File: config.mk
export PLATFORM = asap7
export DESIGN_NAME = lsu_load_resp
export DESIGN_NICKNAME = d
export VERILOG_FILES = /design/src/rtl/lsu_map_pkg.sv /design/src/rtl/key_debounce.sv /design/src/rtl/lsu_load_resp.sv
export SDC_FILE = /design/constraint.sdc
export NUM_CORES = 1
export LEC_CHECK = 0
export BUFFER_PORTS_ARGS = -buffer_cell BUFx3_ASAP7_75t_R
export CORE_MARGIN = 1.2
export CORE_UTILIZATION = 50
export CORNER = TC
export CTS_CLUSTER_DIAMETER = 20
export DETAILED_ROUTE_END_ITERATION = 10
export GPL_TIMING_DRIVEN = 0
export PLACE_DENSITY_LB_ADDON = 0.3
export SYNTH_ARGS = -nofsm -noshare
export SYNTH_HDL_FRONTEND = slang
export SYNTH_SLANG_ARGS = --single-unit
export TNS_END_PERCENT = 100
File: constraint.sdc
# times in ps, capacitances in fF
create_clock -name i_clk -period 930 [get_ports i_clk]
set_input_delay 46.5 -clock i_clk [delete_from_list [all_inputs] [get_ports i_clk]]
set_output_delay 46.5 -clock i_clk [all_outputs]
set_load 5 [all_outputs]
File: src/rtl/lsu_map_pkg.sv
// LSU memory-map constants, load-op encoding and region decode, shared by load and store decode.
// Latency: none (types, constants and pure functions only).
// Backpressure: none.
package lsu_map_pkg;

  // Region bases and masks. All decoding looks at addr[15:0] only.
  localparam logic [15:0] DMEM_BASE   = 16'h0800;
  localparam logic [15:0] DMEM_MASK   = 16'hF800;  // 0x0800-0x0FFF
  localparam logic [15:0] OUTBUF_BASE = 16'h1C00;
  localparam logic [15:0] OUTBUF_MASK = 16'hFFF0;  // 0x1C00-0x1C0F
  localparam logic [15:0] SW_ADDR     = 16'h1E08;
  localparam logic [15:0] KEY_ADDR    = 16'h1E0C;
  localparam logic [15:0] WORD_MASK   = 16'hFFFC;  // single-word registers ignore the byte lane

  // RV32I load funct3 encodings.
  typedef enum logic [2:0] {
    LD_LB  = 3'b000,
    LD_LH  = 3'b001,
    LD_LW  = 3'b010,
    LD_LBU = 3'b100,
    LD_LHU = 3'b101
  } ld_op_e;

  typedef enum logic [2:0] {
    RGN_NONE   = 3'd0,
    RGN_DMEM   = 3'd1,
    RGN_OUTBUF = 3'd2,
    RGN_SW     = 3'd3,
    RGN_KEY    = 3'd4
  } region_e;

  // Reserved encodings (011, 110, 111) behave as a full-word load.
  function automatic ld_op_e decode_op(input logic [2:0] f3);
    case (f3)
      3'b000:  decode_op = LD_LB;
      3'b001:  decode_op = LD_LH;
      3'b100:  decode_op = LD_LBU;
      3'b101:  decode_op = LD_LHU;
      default: decode_op = LD_LW;
    endcase
  endfunction

  // Unmapped addresses fall through to RGN_NONE and read as zero.
  function automatic region_e decode_region(input logic [15:0] addr);
    decode_region = RGN_NONE;
    if ((addr & DMEM_MASK) == DMEM_BASE) begin
      decode_region = RGN_DMEM;
    end else if ((addr & OUTBUF_MASK) == OUTBUF_BASE) begin
      decode_region = RGN_OUTBUF;
    end else if ((addr & WORD_MASK) == SW_ADDR) begin
      decode_region = RGN_SW;
    end else if ((addr & WORD_MASK) == KEY_ADDR) begin
      decode_region = RGN_KEY;
    end
  endfunction

endpackage

File: src/rtl/key_debounce.sv
// Single push-button conditioner: active-low raw input inverted, 2-FF synchronised, debounced.
// Latency: 2 sync cycles plus DEB_CYCLES-1 consecutive differing cycles before o_deb changes.
// Backpressure: none; free-running on every clock.
//
// Ports:
//   i_clk, i_reset  clock and synchronous active-high reset
//   i_key_n         raw key, active-low, asynchronous
//   o_deb           debounced key state, 1 = pressed
//   o_press         (KEY_EDGE_EN only) one-cycle pulse in the cycle o_deb is about to rise
// Optional feature macro: KEY_EDGE_EN.
module key_debounce #(
  parameter int DEB_CYCLES = 250000
) (
  input  logic i_clk,
  input  logic i_reset,
  input  logic i_key_n,
`ifdef KEY_EDGE_EN
  output logic o_press,
`endif
  output logic o_deb
);

  localparam int CNT_W = $clog2(DEB_CYCLES + 1);
  // The counter holds (differing cycles seen so far); the state flips on the
  // (DEB_CYCLES-1)th consecutive differing cycle.
  localparam logic [CNT_W-1:0] CNT_FIRE = CNT_W'(DEB_CYCLES - 2);
  localparam logic [CNT_W-1:0] CNT_MAX  = {CNT_W{1'b1}};

  logic             meta_q, meta_d;
  logic             sync_q, sync_d;
  logic             deb_q, deb_d;
  logic [CNT_W-1:0] cnt_q, cnt_d;

  always_comb begin
    // Invert first so that the all-zero reset state means "released".
    meta_d = ~i_key_n;
    sync_d = meta_q;
    deb_d  = deb_q;
    cnt_d  = cnt_q;
    if (sync_q == deb_q) begin
      cnt_d = '0;
    end else if (cnt_q == CNT_FIRE) begin
      deb_d = sync_q;
      cnt_d = '0;
    end else if (cnt_q != CNT_MAX) begin
      cnt_d = cnt_q + 1'b1;
    end
  end

  always_ff @(posedge i_clk) begin
    if (i_reset) begin
      meta_q <= 1'b0;
      sync_q <= 1'b0;
      deb_q  <= 1'b0;
      cnt_q  <= '0;
    end else begin
      meta_q <= meta_d;
      sync_q <= sync_d;
      deb_q  <= deb_d;
      cnt_q  <= cnt_d;
    end
  end

  assign o_deb = deb_q;

`ifdef KEY_EDGE_EN
  // Pulses alongside the update so a flag set from it becomes visible together with o_deb.
  assign o_press = deb_d & ~deb_q;
`endif

endmodule

File: src/rtl/lsu_load_resp.sv
// LSU load responder: decodes the load address, selects dmem / output buffer / board inputs, extends.
// Latency: result, valid and misalign flag are registered, one cycle after i_ld_en.
// Backpressure: none; a request may be issued every cycle and is never stalled.
//
// Ports:
//   i_clk, i_reset   clock and synchronous active-high reset
//   i_ld_en          load request this cycle
//   i_lsu_addr       byte address, [15:0] decoded
//   i_funct3         RV32I load size/sign encoding
//   i_dmem_rdata     data-memory word at the request word address
//   i_outbuf_rdata   output-buffer word at the request word address
//   i_sw, i_key      raw switches and active-low keys (asynchronous)
//   o_ld_data        extended load result, held while o_ld_valid is low
//   o_ld_valid       result valid
//   o_ld_misalign    misaligned request flag, aligned with o_ld_valid
// Optional feature macro: KEY_EDGE_EN (sticky key-press flags in bits [15:8] of the key word).
module lsu_load_resp
  import lsu_map_pkg::*;
#(
  parameter int SW_W       = 18,
  parameter int KEY_W      = 4,
  parameter int DEB_CYCLES = 250000
) (
  input  logic              i_clk,
  input  logic              i_reset,
  input  logic              i_ld_en,
  input  logic [31:0]       i_lsu_addr,
  input  logic [2:0]        i_funct3,
  input  logic [31:0]       i_dmem_rdata,
  input  logic [31:0]       i_outbuf_rdata,
  input  logic [SW_W-1:0]   i_sw,
  input  logic [KEY_W-1:0]  i_key,
  output logic [31:0]       o_ld_data,
  output logic              o_ld_valid,
  output logic              o_ld_misalign
);

  // Only the low half of the address is decoded.
  logic unused_addr_hi;
  assign unused_addr_hi = ^i_lsu_addr[31:16];

  // ---------------------------------------------------------------------------
  // Board input conditioning
  // ---------------------------------------------------------------------------
  logic [SW_W-1:0]  sw_meta_q, sw_meta_d;
  logic [SW_W-1:0]  sw_sync_q, sw_sync_d;
  logic [KEY_W-1:0] key_deb;

`ifdef KEY_EDGE_EN
  logic [KEY_W-1:0] key_press;
  logic [KEY_W-1:0] flag_q, flag_d;
`endif

  for (genvar k = 0; k < KEY_W; k++) begin : g_key
    key_debounce #(
      .DEB_CYCLES (DEB_CYCLES)
    ) u_key_debounce (
      .i_clk   (i_clk),
      .i_reset (i_reset),
      .i_key_n (i_key[k]),
`ifdef KEY_EDGE_EN
      .o_press (key_press[k]),
`endif
      .o_deb   (key_deb[k])
    );
  end

  always_comb begin
    sw_meta_d = i_sw;
    sw_sync_d = sw_meta_q;
  end

  // ---------------------------------------------------------------------------
  // Decode, select, extend
  // ---------------------------------------------------------------------------
  ld_op_e      op;
  region_e     rgn;
  logic [31:0] sw_word;
  logic [31:0] key_word;
  logic [31:0] word_sel;
  logic [7:0]  ld_byte;
  logic [15:0] ld_half;
  logic [31:0] ld_ext;
  logic        misalign;

  logic [31:0] ld_data_q, ld_data_d;
  logic        ld_valid_q, ld_valid_d;
  logic        ld_misalign_q, ld_misalign_d;

  always_comb begin
    op  = decode_op(i_funct3);
    rgn = decode_region(i_lsu_addr[15:0]);

    sw_word               = '0;
    sw_word[SW_W-1:0]     = sw_sync_q;
    key_word              = '0;
    key_word[KEY_W-1:0]   = key_deb;
`ifdef KEY_EDGE_EN
    key_word[8 +: KEY_W]  = flag_q;
`endif

    case (rgn)
      RGN_DMEM:   word_sel = i_dmem_rdata;
      RGN_OUTBUF: word_sel = i_outbuf_rdata;
      RGN_SW:     word_sel = sw_word;
      RGN_KEY:    word_sel = key_word;
      default:    word_sel = '0;
    endcase

    ld_byte = word_sel[{i_lsu_addr[1:0], 3'b000} +: 8];
    ld_half = word_sel[{i_lsu_addr[1], 4'b0000} +: 16];

    case (op)
      LD_LB:   ld_ext = {{24{ld_byte[7]}}, ld_byte};
      LD_LBU:  ld_ext = {24'h0, ld_byte};
      LD_LH:   ld_ext = {{16{ld_half[15]}}, ld_half};
      LD_LHU:  ld_ext = {16'h0, ld_half};
      default: ld_ext = word_sel;
    endcase

    case (op)
      LD_LH, LD_LHU: misalign = i_lsu_addr[0];
      LD_LB, LD_LBU: misalign = 1'b0;
      default:       misalign = |i_lsu_addr[1:0];
    endcase

    // Idle cycles keep the previous result on the bus.
    ld_valid_d    = i_ld_en;
    ld_misalign_d = i_ld_en & misalign;
    ld_data_d     = ld_data_q;
    if (i_ld_en) begin
      ld_data_d = misalign ? 32'h0 : ld_ext;
    end
  end

`ifdef KEY_EDGE_EN
  // A press in the same cycle as a clearing read wins, so no event is lost.
  always_comb begin
    flag_d = flag_q;
    if (i_ld_en && (rgn == RGN_KEY)) begin
      flag_d = '0;
    end
    flag_d = flag_d | key_press;
  end
`endif

  // ---------------------------------------------------------------------------
  // State
  // ---------------------------------------------------------------------------
  always_ff @(posedge i_clk) begin
    if (i_reset) begin
      sw_meta_q     <= '0;
      sw_sync_q     <= '0;
      ld_data_q     <= '0;
      ld_valid_q    <= 1'b0;
      ld_misalign_q <= 1'b0;
`ifdef KEY_EDGE_EN
      flag_q        <= '0;
`endif
    end else begin
      sw_meta_q     <= sw_meta_d;
      sw_sync_q     <= sw_sync_d;
      ld_data_q     <= ld_data_d;
      ld_valid_q    <= ld_valid_d;
      ld_misalign_q <= ld_misalign_d;
`ifdef KEY_EDGE_EN
      flag_q        <= flag_d;
`endif
    end
  end

  assign o_ld_data     = ld_data_q;
  assign o_ld_valid    = ld_valid_q;
  assign o_ld_misalign = ld_misalign_q;

endmodule

* Word-level counts from Yosys, hierarchy flattened
Index checks and enable logic that the tools add are counted.
** Word-level totals
- Bits in registers :: 154
- Bits of input ports :: 124
- Output and inout bits :: 34
- Logic and storage cells :: 84
** Cells by class
- Add/sub/neg operators :: 4
- Equal/unequal tests :: 26
- Shifts and indexed selects :: 2
- Mux-type cells :: 9
- Bitwise logic cells :: 9
- Reductions and logical operators :: 13
** Operators by type and width (number)
- one-hot mux 32 bit (4 select lines) :: 2
- adder 18 x 1 -> 18 bit (second input constant) :: 4
- == test 18 bit (second input constant) :: 4
- inequality test 18 bit (second input constant) :: 4
- 2-to-1 mux 32 bit :: 1
- variable part select 32 x 6 -> 16 bit :: 1
- variable part select 32 x 6 -> 8 bit :: 1
- == test 14 x 11 -> 1 bit (second input constant) :: 2
- == test 3 bit (second input constant) :: 5
- == test 12 x 9 -> 1 bit (second input constant) :: 1
- 2-to-1 mux 3 bit :: 4
- one-hot mux 3 bit (4 select lines) :: 1
- OR reduction 3 bit :: 4
- == test 3 x 1 -> 1 bit (second input constant) :: 3
- NOT 1 bit :: 8
- AND reduction 2 bit :: 4
- == test 3 x 2 -> 1 bit (second input constant) :: 2
- logical NOT 3 bit :: 2
- OR reduction 2 bit :: 3
- == test 5 x 1 -> 1 bit (second input constant) :: 1
- == test 1 bit :: 4
- one-hot mux 1 bit (2 select lines) :: 1
- bitwise AND 1 bit :: 1

* Longest topological paths before layout
Gate-level depths: netlist of run 1.
- Depth in word-level cells :: 10
- Depth in mapped cells :: 9
- Gate-level depth less buffers :: 7

* Hierarchy
Synthesis of run 1 repeated with hierarchy kept, for this count alone.
** Second synthesis, totals
- Cell total of the unflattened synthesis :: 878
- Area, all modules :: 114.599 um^2
** Modules (own cells, without submodules)
- key_debounce :: instances 4, cells each 115, area an instance 15.411 um^2
- lsu_load_resp :: instances 1, cells each 418, area an instance 52.955 um^2

* Worst setup path after synthesis of run 1
Ideal clock, no wire load.
- Path kind :: register to register
- Start point :: register g_key[3].u_key_debounce.cnt_q[1]
- End point :: register g_key[3].u_key_debounce.cnt_q[16]
- Arrival :: 330.5 ps
- Path slack :: 579.2 ps
- Stages on the path, launching flop included :: 8
- Path buffers :: 0
- Period minus slack after synthesis :: 350.8 ps
- Cell sequence :: DFFHQNx1 > OR5x1 > OR4x1 > OR3x1 > OR2x2 > OR3x1 > NAND2x1 > AND3x2
** On the way
- Longest elaborated chain between the ends :: 2
** Ends and longest elaborated chain
- start, declared :: RTL line key_debounce.sv:32 : logic [CNT_W-1:0] cnt_q, cnt_d;
- start signal, assigned :: RTL line key_debounce.sv:60 : cnt_q <= cnt_d;
- parallel branches: the longest is 2 deep, another holds adder 18 x 1 -> 18 bit
Parallel ways; which one is timed is not known.
A chain may end at the register's enable or synchronous reset.

* Worst setup path in the final report of run 1
- Start point :: register g_key[3].u_key_debounce.cnt_q[1]
- End point :: register g_key[3].u_key_debounce.cnt_q[6]
The elaborated chain is that of the path after synthesis.

==> results of run 1 <==
[worst max path at each step]
stage | from | cells after the start | end
after global routing | g_key[3].u_key_debounce.cnt_q[1]$_SDFFE_PP0P_ | 7 | g_key[3].u_key_debounce.cnt_q[6]$_SDFFE_PP0P_
final | g_key[3].u_key_debounce.cnt_q[1]$_SDFFE_PP0P_ | 7 | g_key[3].u_key_debounce.cnt_q[6]$_SDFFE_PP0P_
after detailed placement | g_key[3].u_key_debounce.cnt_q[0]$_SDFFE_PP0P_ | 7 | g_key[3].u_key_debounce.cnt_q[6]$_SDFFE_PP0P_
after global placement | g_key[3].u_key_debounce.cnt_q[0]$_SDFFE_PP0P_ | 7 | g_key[3].u_key_debounce.cnt_q[2]$_SDFFE_PP0P_
after floorplan | g_key[3].u_key_debounce.cnt_q[1]$_SDFFE_PP0P_ | 7 | g_key[3].u_key_debounce.cnt_q[16]$_SDFFE_PP0P_
after CTS | g_key[3].u_key_debounce.cnt_q[0]$_SDFFE_PP0P_ | 7 | g_key[3].u_key_debounce.cnt_q[2]$_SDFFE_PP0P_
[layout make-up]
cell class / count / area share, %
well taps: 108 / 2.30
plain buffers: 41 / 2.20
clock buffers: 19 / 3.09
inverters: 109 / 3.48
clock inverters: 13 / 1.50
repair buffers: 182 / 11.1
flip-flops and latches: 154 / 32.8
multi-input cells: 552 / 43.6
[cell usage in the layout, fill, tap and decap left out, types with 20 or more instances in the layout]
cell type  instances
DFFHQNx1         154
BUFx3            137
INVx1            109
BUFx2             86
OR3x1             51
AND2x2            49
NOR2x1            46
NAND2x1           42
AND3x1            40
AO21x1            35
OAI21x1           33
OA21x2            31
AO32x1            30
OA211x2           27
OR2x2             20
OR4x1             20
[what timing repair did]
action / in CTS / in global routing
endpoints found under the setup margin: 0 / 0
hold endpoints to repair: 22 / 1
hold buffers: 46 / 1
[cells by family after synthesis]
kind of cell | share of synthesized area [%]
xor+xnor | 3.71
buf+inv | 6.93
flops | 39.9
compound gates | 24.9
simple gates | 24.6
[worst max-delay path: cells and delay by family, from the launching register on]
family             cells  cell delay [ps]
and+or+nand+nor        6              259
DFF                    1               70
AOI/OAI and AO/OA      1               27
[sequential cells by signal, summed over array words and instances, names as in the netlist]
name	cells
sw_meta_q	18
g_key.u_key_debounce.meta_q	4
o_ld_valid	1
o_ld_misalign	1
o_ld_data	32
g_key.u_key_debounce.sync_q	4
sw_sync_q	18
g_key.u_key_debounce.cnt_q	72
g_key.u_key_debounce.o_deb	4
[layer usage]
| metal | track usage [%] | vias to the layer above |
|---|---|---|
| M6 | 0 | 0 |
| M7 | 0 | - |
| M3 | 17.7 | 609 |
| M1 | - | 3416 |
| M2 | 23.3 | 4463 |
| M4 | 2.42 | 173 |
| M5 | 5.29 | 0 |
[stage by stage]
stage	hold slack [ps]	instances	utilization, %
after floorplan	43.9	856	-
after global placement	48.9	1099	58.6
after detailed placement	49.2	1099	58.6
after CTS	0.465	1177	63.1
after global routing	1.48	1178	63.1
final	4.32	1178	63.1
[where the power goes]
group | switching (W) | total (W) | internal (W)
Combinational | 0.0000204 | 0.0000419 | 0.0000214
Sequential | 0.00000162 | 0.000201 | 0.000199
Clock | 0.0000891 | 0.000195 | 0.000106
Total | 0.000111 | 0.000438 | 0.000327
==> summary.md, run 1 <==
| Metric | Value |
|---|---|
| Register area | 44.9 µm² |
| Number of synthesized register bits | 154 |
| # fillers | 1077 |
| Top-count cell post-synth | DFFHQNx1 |
| Max-cap violations | 0 |
| WL M4 | 259 µm |
| Largest cells by area after synthesis | DFFHQNx1 40%, INVx1 4.2%, OR3x1 4.0% |
| Die area | 303 µm² |
| Pre-CTS setup slack | 558 ps |
| Cell Pwr Density | 3190 nW/µm² |
| Peak VDD IR | 1.31 mV |
| Hold Path Cell Cnt | 4 |
| Placed Area | 127 µm² |
| Synth top cells by count | 154 x DFFHQNx1, 109 x INVx1, 51 x OR3x1, 49 x AND2x2, 46 x NOR2x1 |
| GR Util All Layers | 9.88% |
| Final period utilization | 40.2% |
| Outcome | complete, no violations |
| CP Data Required Time | 1002 ps |
| Setup repair bufs after CTS | 0 |
| Crit path largest cell delay | 70 ps |
| CP max-delay cell | DFFHQNx1 |
| H-Tree Depth | 4 |
| Final setup vio count | 0 |
| Hold EP | g_key[2].u_key_debounce.meta_q$_SDFF_PP0_ |
| Total CTS buffers | 17 |
| Setup crit end kind | register |
| First DRT Iteration DRCs | 197 |
| CTS tree | done |
| Total Wirelength | 2500 µm |
| Syn avg cell area | 0.131 µm² |
| Ys Warns | 1 |
| CORE AREA | 217 µm² |
| Dpl hpwl | 1950 µm |
| Drt via density | 7.35 |
| CTS Buffer Depth | 2 |
| Pleak | 128 nW |
| Worst clock skew | 9.56 ps |
| CP arrival | 446 ps |
| Final instance area | 137 µm² |
| Antenna Nets Post-Route | 0 |
| Peak Freq | 2670 MHz |
| R2R Setup Slk | 556 ps |
| Seq/Total Area, Yosys | 39.9% |
| Worst Setup Path Type | register to register |
| Gate count of the mapped netlist | 856 |
| Yosys cell types | 34 |
| Cts repair resizes | 0 |
| Fin crit period | 374 ps |
| Primary FF master, synth | DFFHQNx1 |
| Fin. Hold Viols | 0 |
| M3 Wirelength | 1080 µm |
| Max Slew Vio Count | 0 |
| Clock Sink Count | 154 |
| Reg-to-Reg Start | g_key[3].u_key_debounce.cnt_q[1]$_SDFFE_PP0P_ |
| Area grow syn2layout | 22.0% |
| Die height | 17.4 µm |
| Syn Nets | 980 |
| Initial Utilization | 51.7% |
| GPL Wtd Cong | 0.621 |
| Netlist Area Pre-Place | 112 µm² |
| GRT overflow | 0 |
| Yosys top cell by area | DFFHQNx1 |
| Num ports | 158 |
| Net count, final | 1181 |
| FF-to-FF End | g_key[3].u_key_debounce.cnt_q[6]$_SDFFE_PP0P_ |
| Share of post-route cells with drive strength above 1 | 39.4% |
| R2r worst-path depth | 7 |
| Setup_tns | 0 ps |
| WL/cell | 2.12 µm |
| Critical path fanouts, max | 10 |
| Remaining DRCs | 0 |
| Buffers on Ports | 135 |
| Ys async rst share | 0% |
| Chip width | 17.4 µm |
| Uppermost layer routed | M5 |
| Vias in the first global route | 7946 |
| Design Power | 0.000438 W |
| Root buf cell | BUFx4 |
| Drt first pass iters | 4 |
| Share of the synthesized area in the top cell type | 39.9% |
| Final worst slack | 556 ps |
| Via count | 8661 |
| Clock latency at the later pin of the worst-skew pair | 88 ps |
| Multi-input logic area | 59.7 µm² |
| Slew @ Worst Pin | 110 ps |
| Slew Limit Headroom | 65.8% |
| Element type at the critical path start | register |
| RSZ-0062 raised after global routing | false |
| First-pass GRT wire length | 3840 µm |
| Worst path cell trace | OR5x1, OR4x1, OR3x1, OR2x2, NOR2x1, AO21x1, AND2x2 |
| HP Start | i_key[2] |
| Hold Path Class | input port to register |
| Ant diodes | 0 |
| Clock transition at path regs | 17 ps |
| Site Rows | 54 |
| Routed length on M2 | 943 µm |
| Largest net degree at the start of global routing | 17 |
No activity file was read; power rests on OpenSTA's default activity.
==> run 2: changes to the inputs <==
Clock period 930 ps to 330 ps, I/O delays scaled along.
==> run 2 against run 1 <==
Routed wire length rose by 7.5%. Clock skew fell by 3.0 ps. Non-clock buffer count rose by 119. Global-route usage rose by 0.71 points. Combinational power rose to 3.3 times the previous value. Utilization rose by 4.5 points.
==> summary.md, run 2 (synthesis results as in run 1) <==
| Metric | Value |
|---|---|
| Outcome | complete, no violations |
| Worst clock skew | 6.56 ps |
| Total CTS buffers | 17 |
| RSZ-0062 raised after global routing | false |
| H-Tree Depth | 4 |
| Antenna Nets Post-Route | 0 |
| Site Rows | 54 |
| Placed Area | 127 µm² |
| Drt via density | 7.07 |
| CTS tree | done |
| Root buf cell | BUFx4 |
| Hold Path Cell Cnt | 5 |
| First DRT Iteration DRCs | 228 |
| Pleak | 142 nW |
| Via count | 9171 |
| Chip width | 17.4 µm |
| Peak VDD IR | 4.05 mV |
| CP arrival | 396 ps |
| Largest net degree at the start of global routing | 17 |
| Clock Sink Count | 154 |
| GRT overflow | 0 |
| Ant diodes | 0 |
| Hold Path Class | input port to register |
| Placed insts | 1099 |
| CP Data Required Time | 401 ps |
| Slew @ Worst Pin | 115 ps |
| WL/cell | 2.07 µm |
| Commonest non-fill, non-tap cell in the layout | BUFx2 |
| Share of post-route cells with drive strength above 1 | 45.8% |
| Max FFs per register | 72 |
| Fin crit period | 325 ps |
| Worst Setup Path Type | register to register |
| Remaining DRCs | 0 |
| Net count, final | 1300 |
| R2r worst-path depth | 7 |
| Final instance area | 147 µm² |
| Total Wirelength | 2690 µm |
| GR Util All Layers | 10.6% |
| Clock latency at the later pin of the worst-skew pair | 86 ps |
| Cell Pwr Density | 8930 nW/µm² |
| Final setup vio count | 0 |
| Initial Utilization | 51.7% |
| Max Slew Vio Count | 0 |
| Final period utilization | 98.4% |
| Fin. Hold Viols | 0 |
| First-pass GRT wire length | 4120 µm |
| GPL Wtd Cong | 0.616 |
| Die height | 17.4 µm |
| Commonest cells after routing, fill and taps aside | 182 x BUFx2, 160 x BUFx3, 154 x DFFHQNx1 |
| Element type at the critical path start | register |
| Peak Freq | 3080 MHz |
| Buffers on Ports | 135 |
| Vias in the first global route | 8419 |
| Dpl hpwl | 2000 µm |
| CORE AREA | 217 µm² |
| Non-Filler Instances | 1297 |
| Clock transition at path regs | 19 ps |
| Design Power | 0.00131 W |
| Die area | 303 µm² |
| Setup crit end kind | register |
| Drt first pass iters | 4 |
| Top reg by flops | g_key.u_key_debounce.cnt_q |
| Area grow syn2layout | 30.7% |
| Num ports | 158 |
| CTS Buffer Depth | 2 |
| Slew Limit Headroom | 64.2% |
| Max-cap violations | 0 |
| Critical path fanouts, max | 5 |
==> run 2: cell count changes in the layout (fill, tap and decap cells not counted), sizes merged <==
cell and delta:
BUF +121, CKINVDC -1, INV -1
==> run 2: timing repair <==
item,in CTS,in global routing
cloned,0,0
pin swaps,7,6
setup endpoints to repair,21,5
gates resized for setup,1,3
hold buffers,142,2
hold endpoints to repair,58,2
setup buffers,13,9
==> run 2: stage by stage <==
step | setup WS [ps] | util [%] | hold WS, ps | TNS [ps]
final | 5.20 | 67.6 | 2.78 | 0
after global placement | -35.7 | 58.6 | 29.0 | -553
after CTS | 0.303 | 67.1 | 1.05 | 0
after global routing | 0.0292 | 67.6 | 0.507 | 0
after floorplan | -20.8 | - | 13.9 | -104
after detailed placement | -36.5 | 58.6 | 29.2 | -560
==> run 2: layout make-up <==
cell class	count	area (µm²)
clock buffer	21	5.12
sequential	154	44.9
tap	108	3.15
buffer	41	3.03
inverter	109	4.77
timing repair buffer	301	24.2
clock inverter	11	1.68
fill	1070	70.4
multi-input combinational	552	60.0
==> run 2: power breakdown <==
group,switching (W),internal [W],total (W)
registers,0.00000419,0.000561,0.000565
clock network,0.000253,0.000356,0.000610
logic,0.0000645,0.0000731,0.000138
==> run 2: layer usage <==
layer | wire length, µm | global-route usage, % | vias to the layer above
M4 | 287 | 3.10 | 108
M5 | 133 | 3.95 | 4
M1 | - | - | 3653
M7 | 0 | 0 | -
M2 | 959 | 23.6 | 4820
M3 | 1310 | 21.0 | 586
M6 | 0 | 0 | 0
==> run 2: critical path: stages, from the launching register on <==
cell	delay [ps]
DFFHQNx1	55
OR5x1	53
OR4x1	42
OR3x2	44
OR2x6	34
OR3x1	37
NAND2x1	14
AND3x2	29
==> run 2: worst paths after layout <==
kind,start,slack (ps),end
worst min register to register,sw_meta_q[1]$_SDFF_PP0_,44,sw_sync_q[1]$_SDFF_PP0_
worst max register to register,g_key[3].u_key_debounce.cnt_q[4]$_SDFFE_PP0P_,5,g_key[3].u_key_debounce.cnt_q[16]$_SDFFE_PP0P_
worst min-delay path,i_outbuf_rdata[20],3,o_ld_data[20]$_SDFFE_PP0P_
worst max-delay path,g_key[3].u_key_debounce.cnt_q[4]$_SDFFE_PP0P_,5,g_key[3].u_key_debounce.cnt_q[16]$_SDFFE_PP0P_
==> run 3: changes to the inputs <==
Settings changed: CORE_ASPECT_RATIO from default to 0.7.
==> run 3 against run 2 <==
The flow now finishes with violations (negative setup slack). Clock skew increased by 0.40 ps. Combinational power about the same. Register-to-register slack got worse by 5 ps. Die area increased by 0.38%. Via count increased by 2.3%. Sequential power about the same. Routed wire length increased by 6.7%. Utilization decreased by 1.2 points. Hold slack got worse by 1.6 ps. First-iteration DRC count increased by 20%. Cell count decreased by 2.1%. Critical path type unchanged.
==> summary.md, run 3 (synthesis results as in run 1) <==
| Metric | Value |
|---|---|
| Worst clock skew | 6.96 ps |
| Critical path fanouts, max | 4 |
| Share of post-route cells with drive strength above 1 | 45.3% |
| Worst path cell trace | OR5x1, OR4x1, OR3x1, OR2x2, OR3x1, NAND2x1, AND3x2 |
| Max FFs per register | 72 |
| Failing checks | negative setup slack |
| Max-cap violations | 0 |
| Reg-to-Reg Start | g_key[3].u_key_debounce.cnt_q[4]$_SDFFE_PP0P_ |
| Final period utilization | 100% |
| Remaining DRCs | 0 |
| Final Util | 66.4% |
| Die area | 304 µm² |
| Top reg by flops | g_key.u_key_debounce.cnt_q |
| Vias in the first global route | 8391 |
| Buffers on Ports | 135 |
| Outcome | finished, violations left |
| WL/cell | 2.26 µm |
| Clock latency at the later pin of the worst-skew pair | 87 ps |
| R2r worst-path depth | 7 |
| Hold Path Cell Cnt | 5 |
| Non-Filler Instances | 1270 |
| Slew Limit Headroom | 65.7% |
| Root buf cell | BUFx4 |
| Cell Pwr Density | 8250 nW/µm² |
| Commonest non-fill, non-tap cell in the layout | BUFx2 |
| Hold EP | o_ld_data[29]$_SDFFE_PP0P_ |
| Setup crit end kind | register |
| Total Wirelength | 2870 µm |
| M3 Wirelength | 1260 µm |
| CP max-delay cell | DFFHQNx1 |
| Largest net degree at the start of global routing | 17 |
| Combinational power share | 11.5% |
| FF-to-FF End | g_key[3].u_key_debounce.cnt_q[16]$_SDFFE_PP0P_ |
| CTS tree | done |
| Hold Path Class | input port to register |
| Initial Utilization | 51.8% |
| Multi-input logic area | 59.8 µm² |
| Antenna Nets Post-Route | 0 |
| Crit path largest cell delay | 56 ps |
| Total CTS buffers | 17 |
| WL M4 | 397 µm |
| Drt via density | 7.39 |
| Slew @ Worst Pin | 110 ps |
| CP Data Required Time | 401 ps |
| R2R Setup Slk | -0.1 ps |
| Peak VDD IR | 3.90 mV |
| Register area | 44.9 µm² |
| Placed insts | 1081 |
| Net Sw Frac | 25.3% |
| Die height | 14.9 µm |
| Clock Sink Count | 154 |
| H-Tree Depth | 4 |
| Fin. Hold Viols | 0 |
| Num ports | 158 |
| Seq pwr share | 47.6% |
| RSZ-0062 raised after global routing | true |
| Commonest cells after routing, fill and taps aside | 174 x BUFx2, 161 x BUFx3, 154 x DFFHQNx1 |
| Pleak | 139 nW |
| Clock power frac | 40.9% |
| Clock transition at path regs | 20 ps |
| Via count | 9386 |
| GPL Wtd Cong | 0.596 |
| Ant diodes | 0 |
| Max Slew Vio Count | 0 |
| HP Start | i_outbuf_rdata[29] |
| WHS | 1.15 ps |
| Site Rows | 45 |
| Most used cell, CP | OR3x1 |
| # fillers | 1065 |
| Peak Freq | 3030 MHz |
| CORE AREA | 217 µm² |
| Area grow syn2layout | 28.2% |
| GR Util All Layers | 11.2% |
| Drt first pass iters | 4 |
| Switching power | 0.000301 W |
| Fin crit period | 330 ps |
| Worst Setup Path Type | register to register |
| CTS Buffer Depth | 2 |
| Net count, final | 1293 |
| CP arrival | 401 ps |
| Final worst slack | -0.113 ps |
| Element type at the critical path start | register |
| Routed length on M2 | 1070 µm |
| Chip width | 20.3 µm |
| Dpl hpwl | 2120 µm |
| First-pass GRT wire length | 4310 µm |
| GRT overflow | 0 |
| Final setup vio count | 1 |
| Setup_tns | -0.113 ps |
| Pint | 0.000887 W |
| First DRT Iteration DRCs | 273 |
-- run 3: cell types whose count changed in the layout (fill, tap and decap cells not counted), moves of 2 or more --
cell | before | now
BUFx4f | 0 | 2
INVx5 | 1 | 4
INVx6 | 4 | 2
BUFx24 | 4 | 0
INVx8 | 2 | 0
BUFx2 | 182 | 174
-- run 3: cell type report --
type / instances / share of cell area [%]
flip-flops and latches: 154 / 31.2
multi-input cells: 552 / 41.5
clock inverters: 10 / 1.01
clock buffers: 20 / 2.64
repair buffers: 294 / 16.5
plain buffers: 41 / 2.10
inverters: 109 / 3.31
well taps: 90 / 1.82
-- run 3: worst max path at each step --
stage / slack (ps) / to / depth (start not counted) / from
2_1_floorplan: -21 / g_key[3].u_key_debounce.cnt_q[16]$_SDFFE_PP0P_ / 7 / g_key[3].u_key_debounce.cnt_q[1]$_SDFFE_PP0P_
3_3_place_gp: -36 / g_key[3].u_key_debounce.cnt_q[6]$_SDFFE_PP0P_ / 7 / g_key[3].u_key_debounce.cnt_q[0]$_SDFFE_PP0P_
3_5_place_dp: -40 / g_key[3].u_key_debounce.cnt_q[6]$_SDFFE_PP0P_ / 7 / g_key[3].u_key_debounce.cnt_q[1]$_SDFFE_PP0P_
4_1_cts: 0.2 / g_key[3].u_key_debounce.cnt_q[16]$_SDFFE_PP0P_ / 7 / g_key[3].u_key_debounce.cnt_q[0]$_SDFFE_PP0P_
5_1_grt: -4 / g_key[3].u_key_debounce.cnt_q[16]$_SDFFE_PP0P_ / 7 / g_key[3].u_key_debounce.cnt_q[4]$_SDFFE_PP0P_
6_report: -0.1 / g_key[3].u_key_debounce.cnt_q[16]$_SDFFE_PP0P_ / 7 / g_key[3].u_key_debounce.cnt_q[4]$_SDFFE_PP0P_
-- run 3: stage by stage --
stage          instance area, µm²  setup WS, ps  total power (W)
3_5_place_dp                  127         -39.9         0.000695
4_1_cts                       143         0.236          0.00119
3_3_place_gp                  127         -36.1         0.000694
2_1_floorplan                 112         -20.8         0.000650
5_1_grt                       144         -3.68          0.00121
6_report                      144        -0.113          0.00119
-- run 3: repair_timing --
action | 4_1_cts | 5_1_grt
setup buffers | 14 | 9
hold buffers | 136 | 0
resized for setup | 1 | 1
endpoints found under the hold margin | 53 | 0
pin swaps | 6 | 7
setup endpoints to repair | 19 | 11
-- run 3: power by group through the flow --
stage / clock network, W / logic (W) / registers (W)
6_report: 0.000487 / 0.000136 / 0.000566
5_1_grt: 0.000504 / 0.000142 / 0.000565
4_1_cts: 0.000488 / 0.000134 / 0.000567
3_5_place_dp: 0 / 0.000110 / 0.000585
3_3_place_gp: 0 / 0.000109 / 0.000585
2_1_floorplan: 0 / 0.0000661 / 0.000584
-- run 3: routing by layer --
| metal | vias to the layer above | track usage (%) | share of wire (%) |
|---|---|---|---|
| M5 | 0 | 4.08 | 5.0 |
| M6 | 0 | 0 | 0 |
| M4 | 106 | 4.06 | 14 |
| M3 | 698 | 19.9 | 44 |
| M7 | - | 0 | 0 |
| M2 | 4944 | 27.0 | 37 |
| M1 | 3638 | - | - |
-- run 3: critical path, delay by kind of cell (launching register included) --
family,cells,cell delay [ps]
simple gates,7,256
flops,1,56
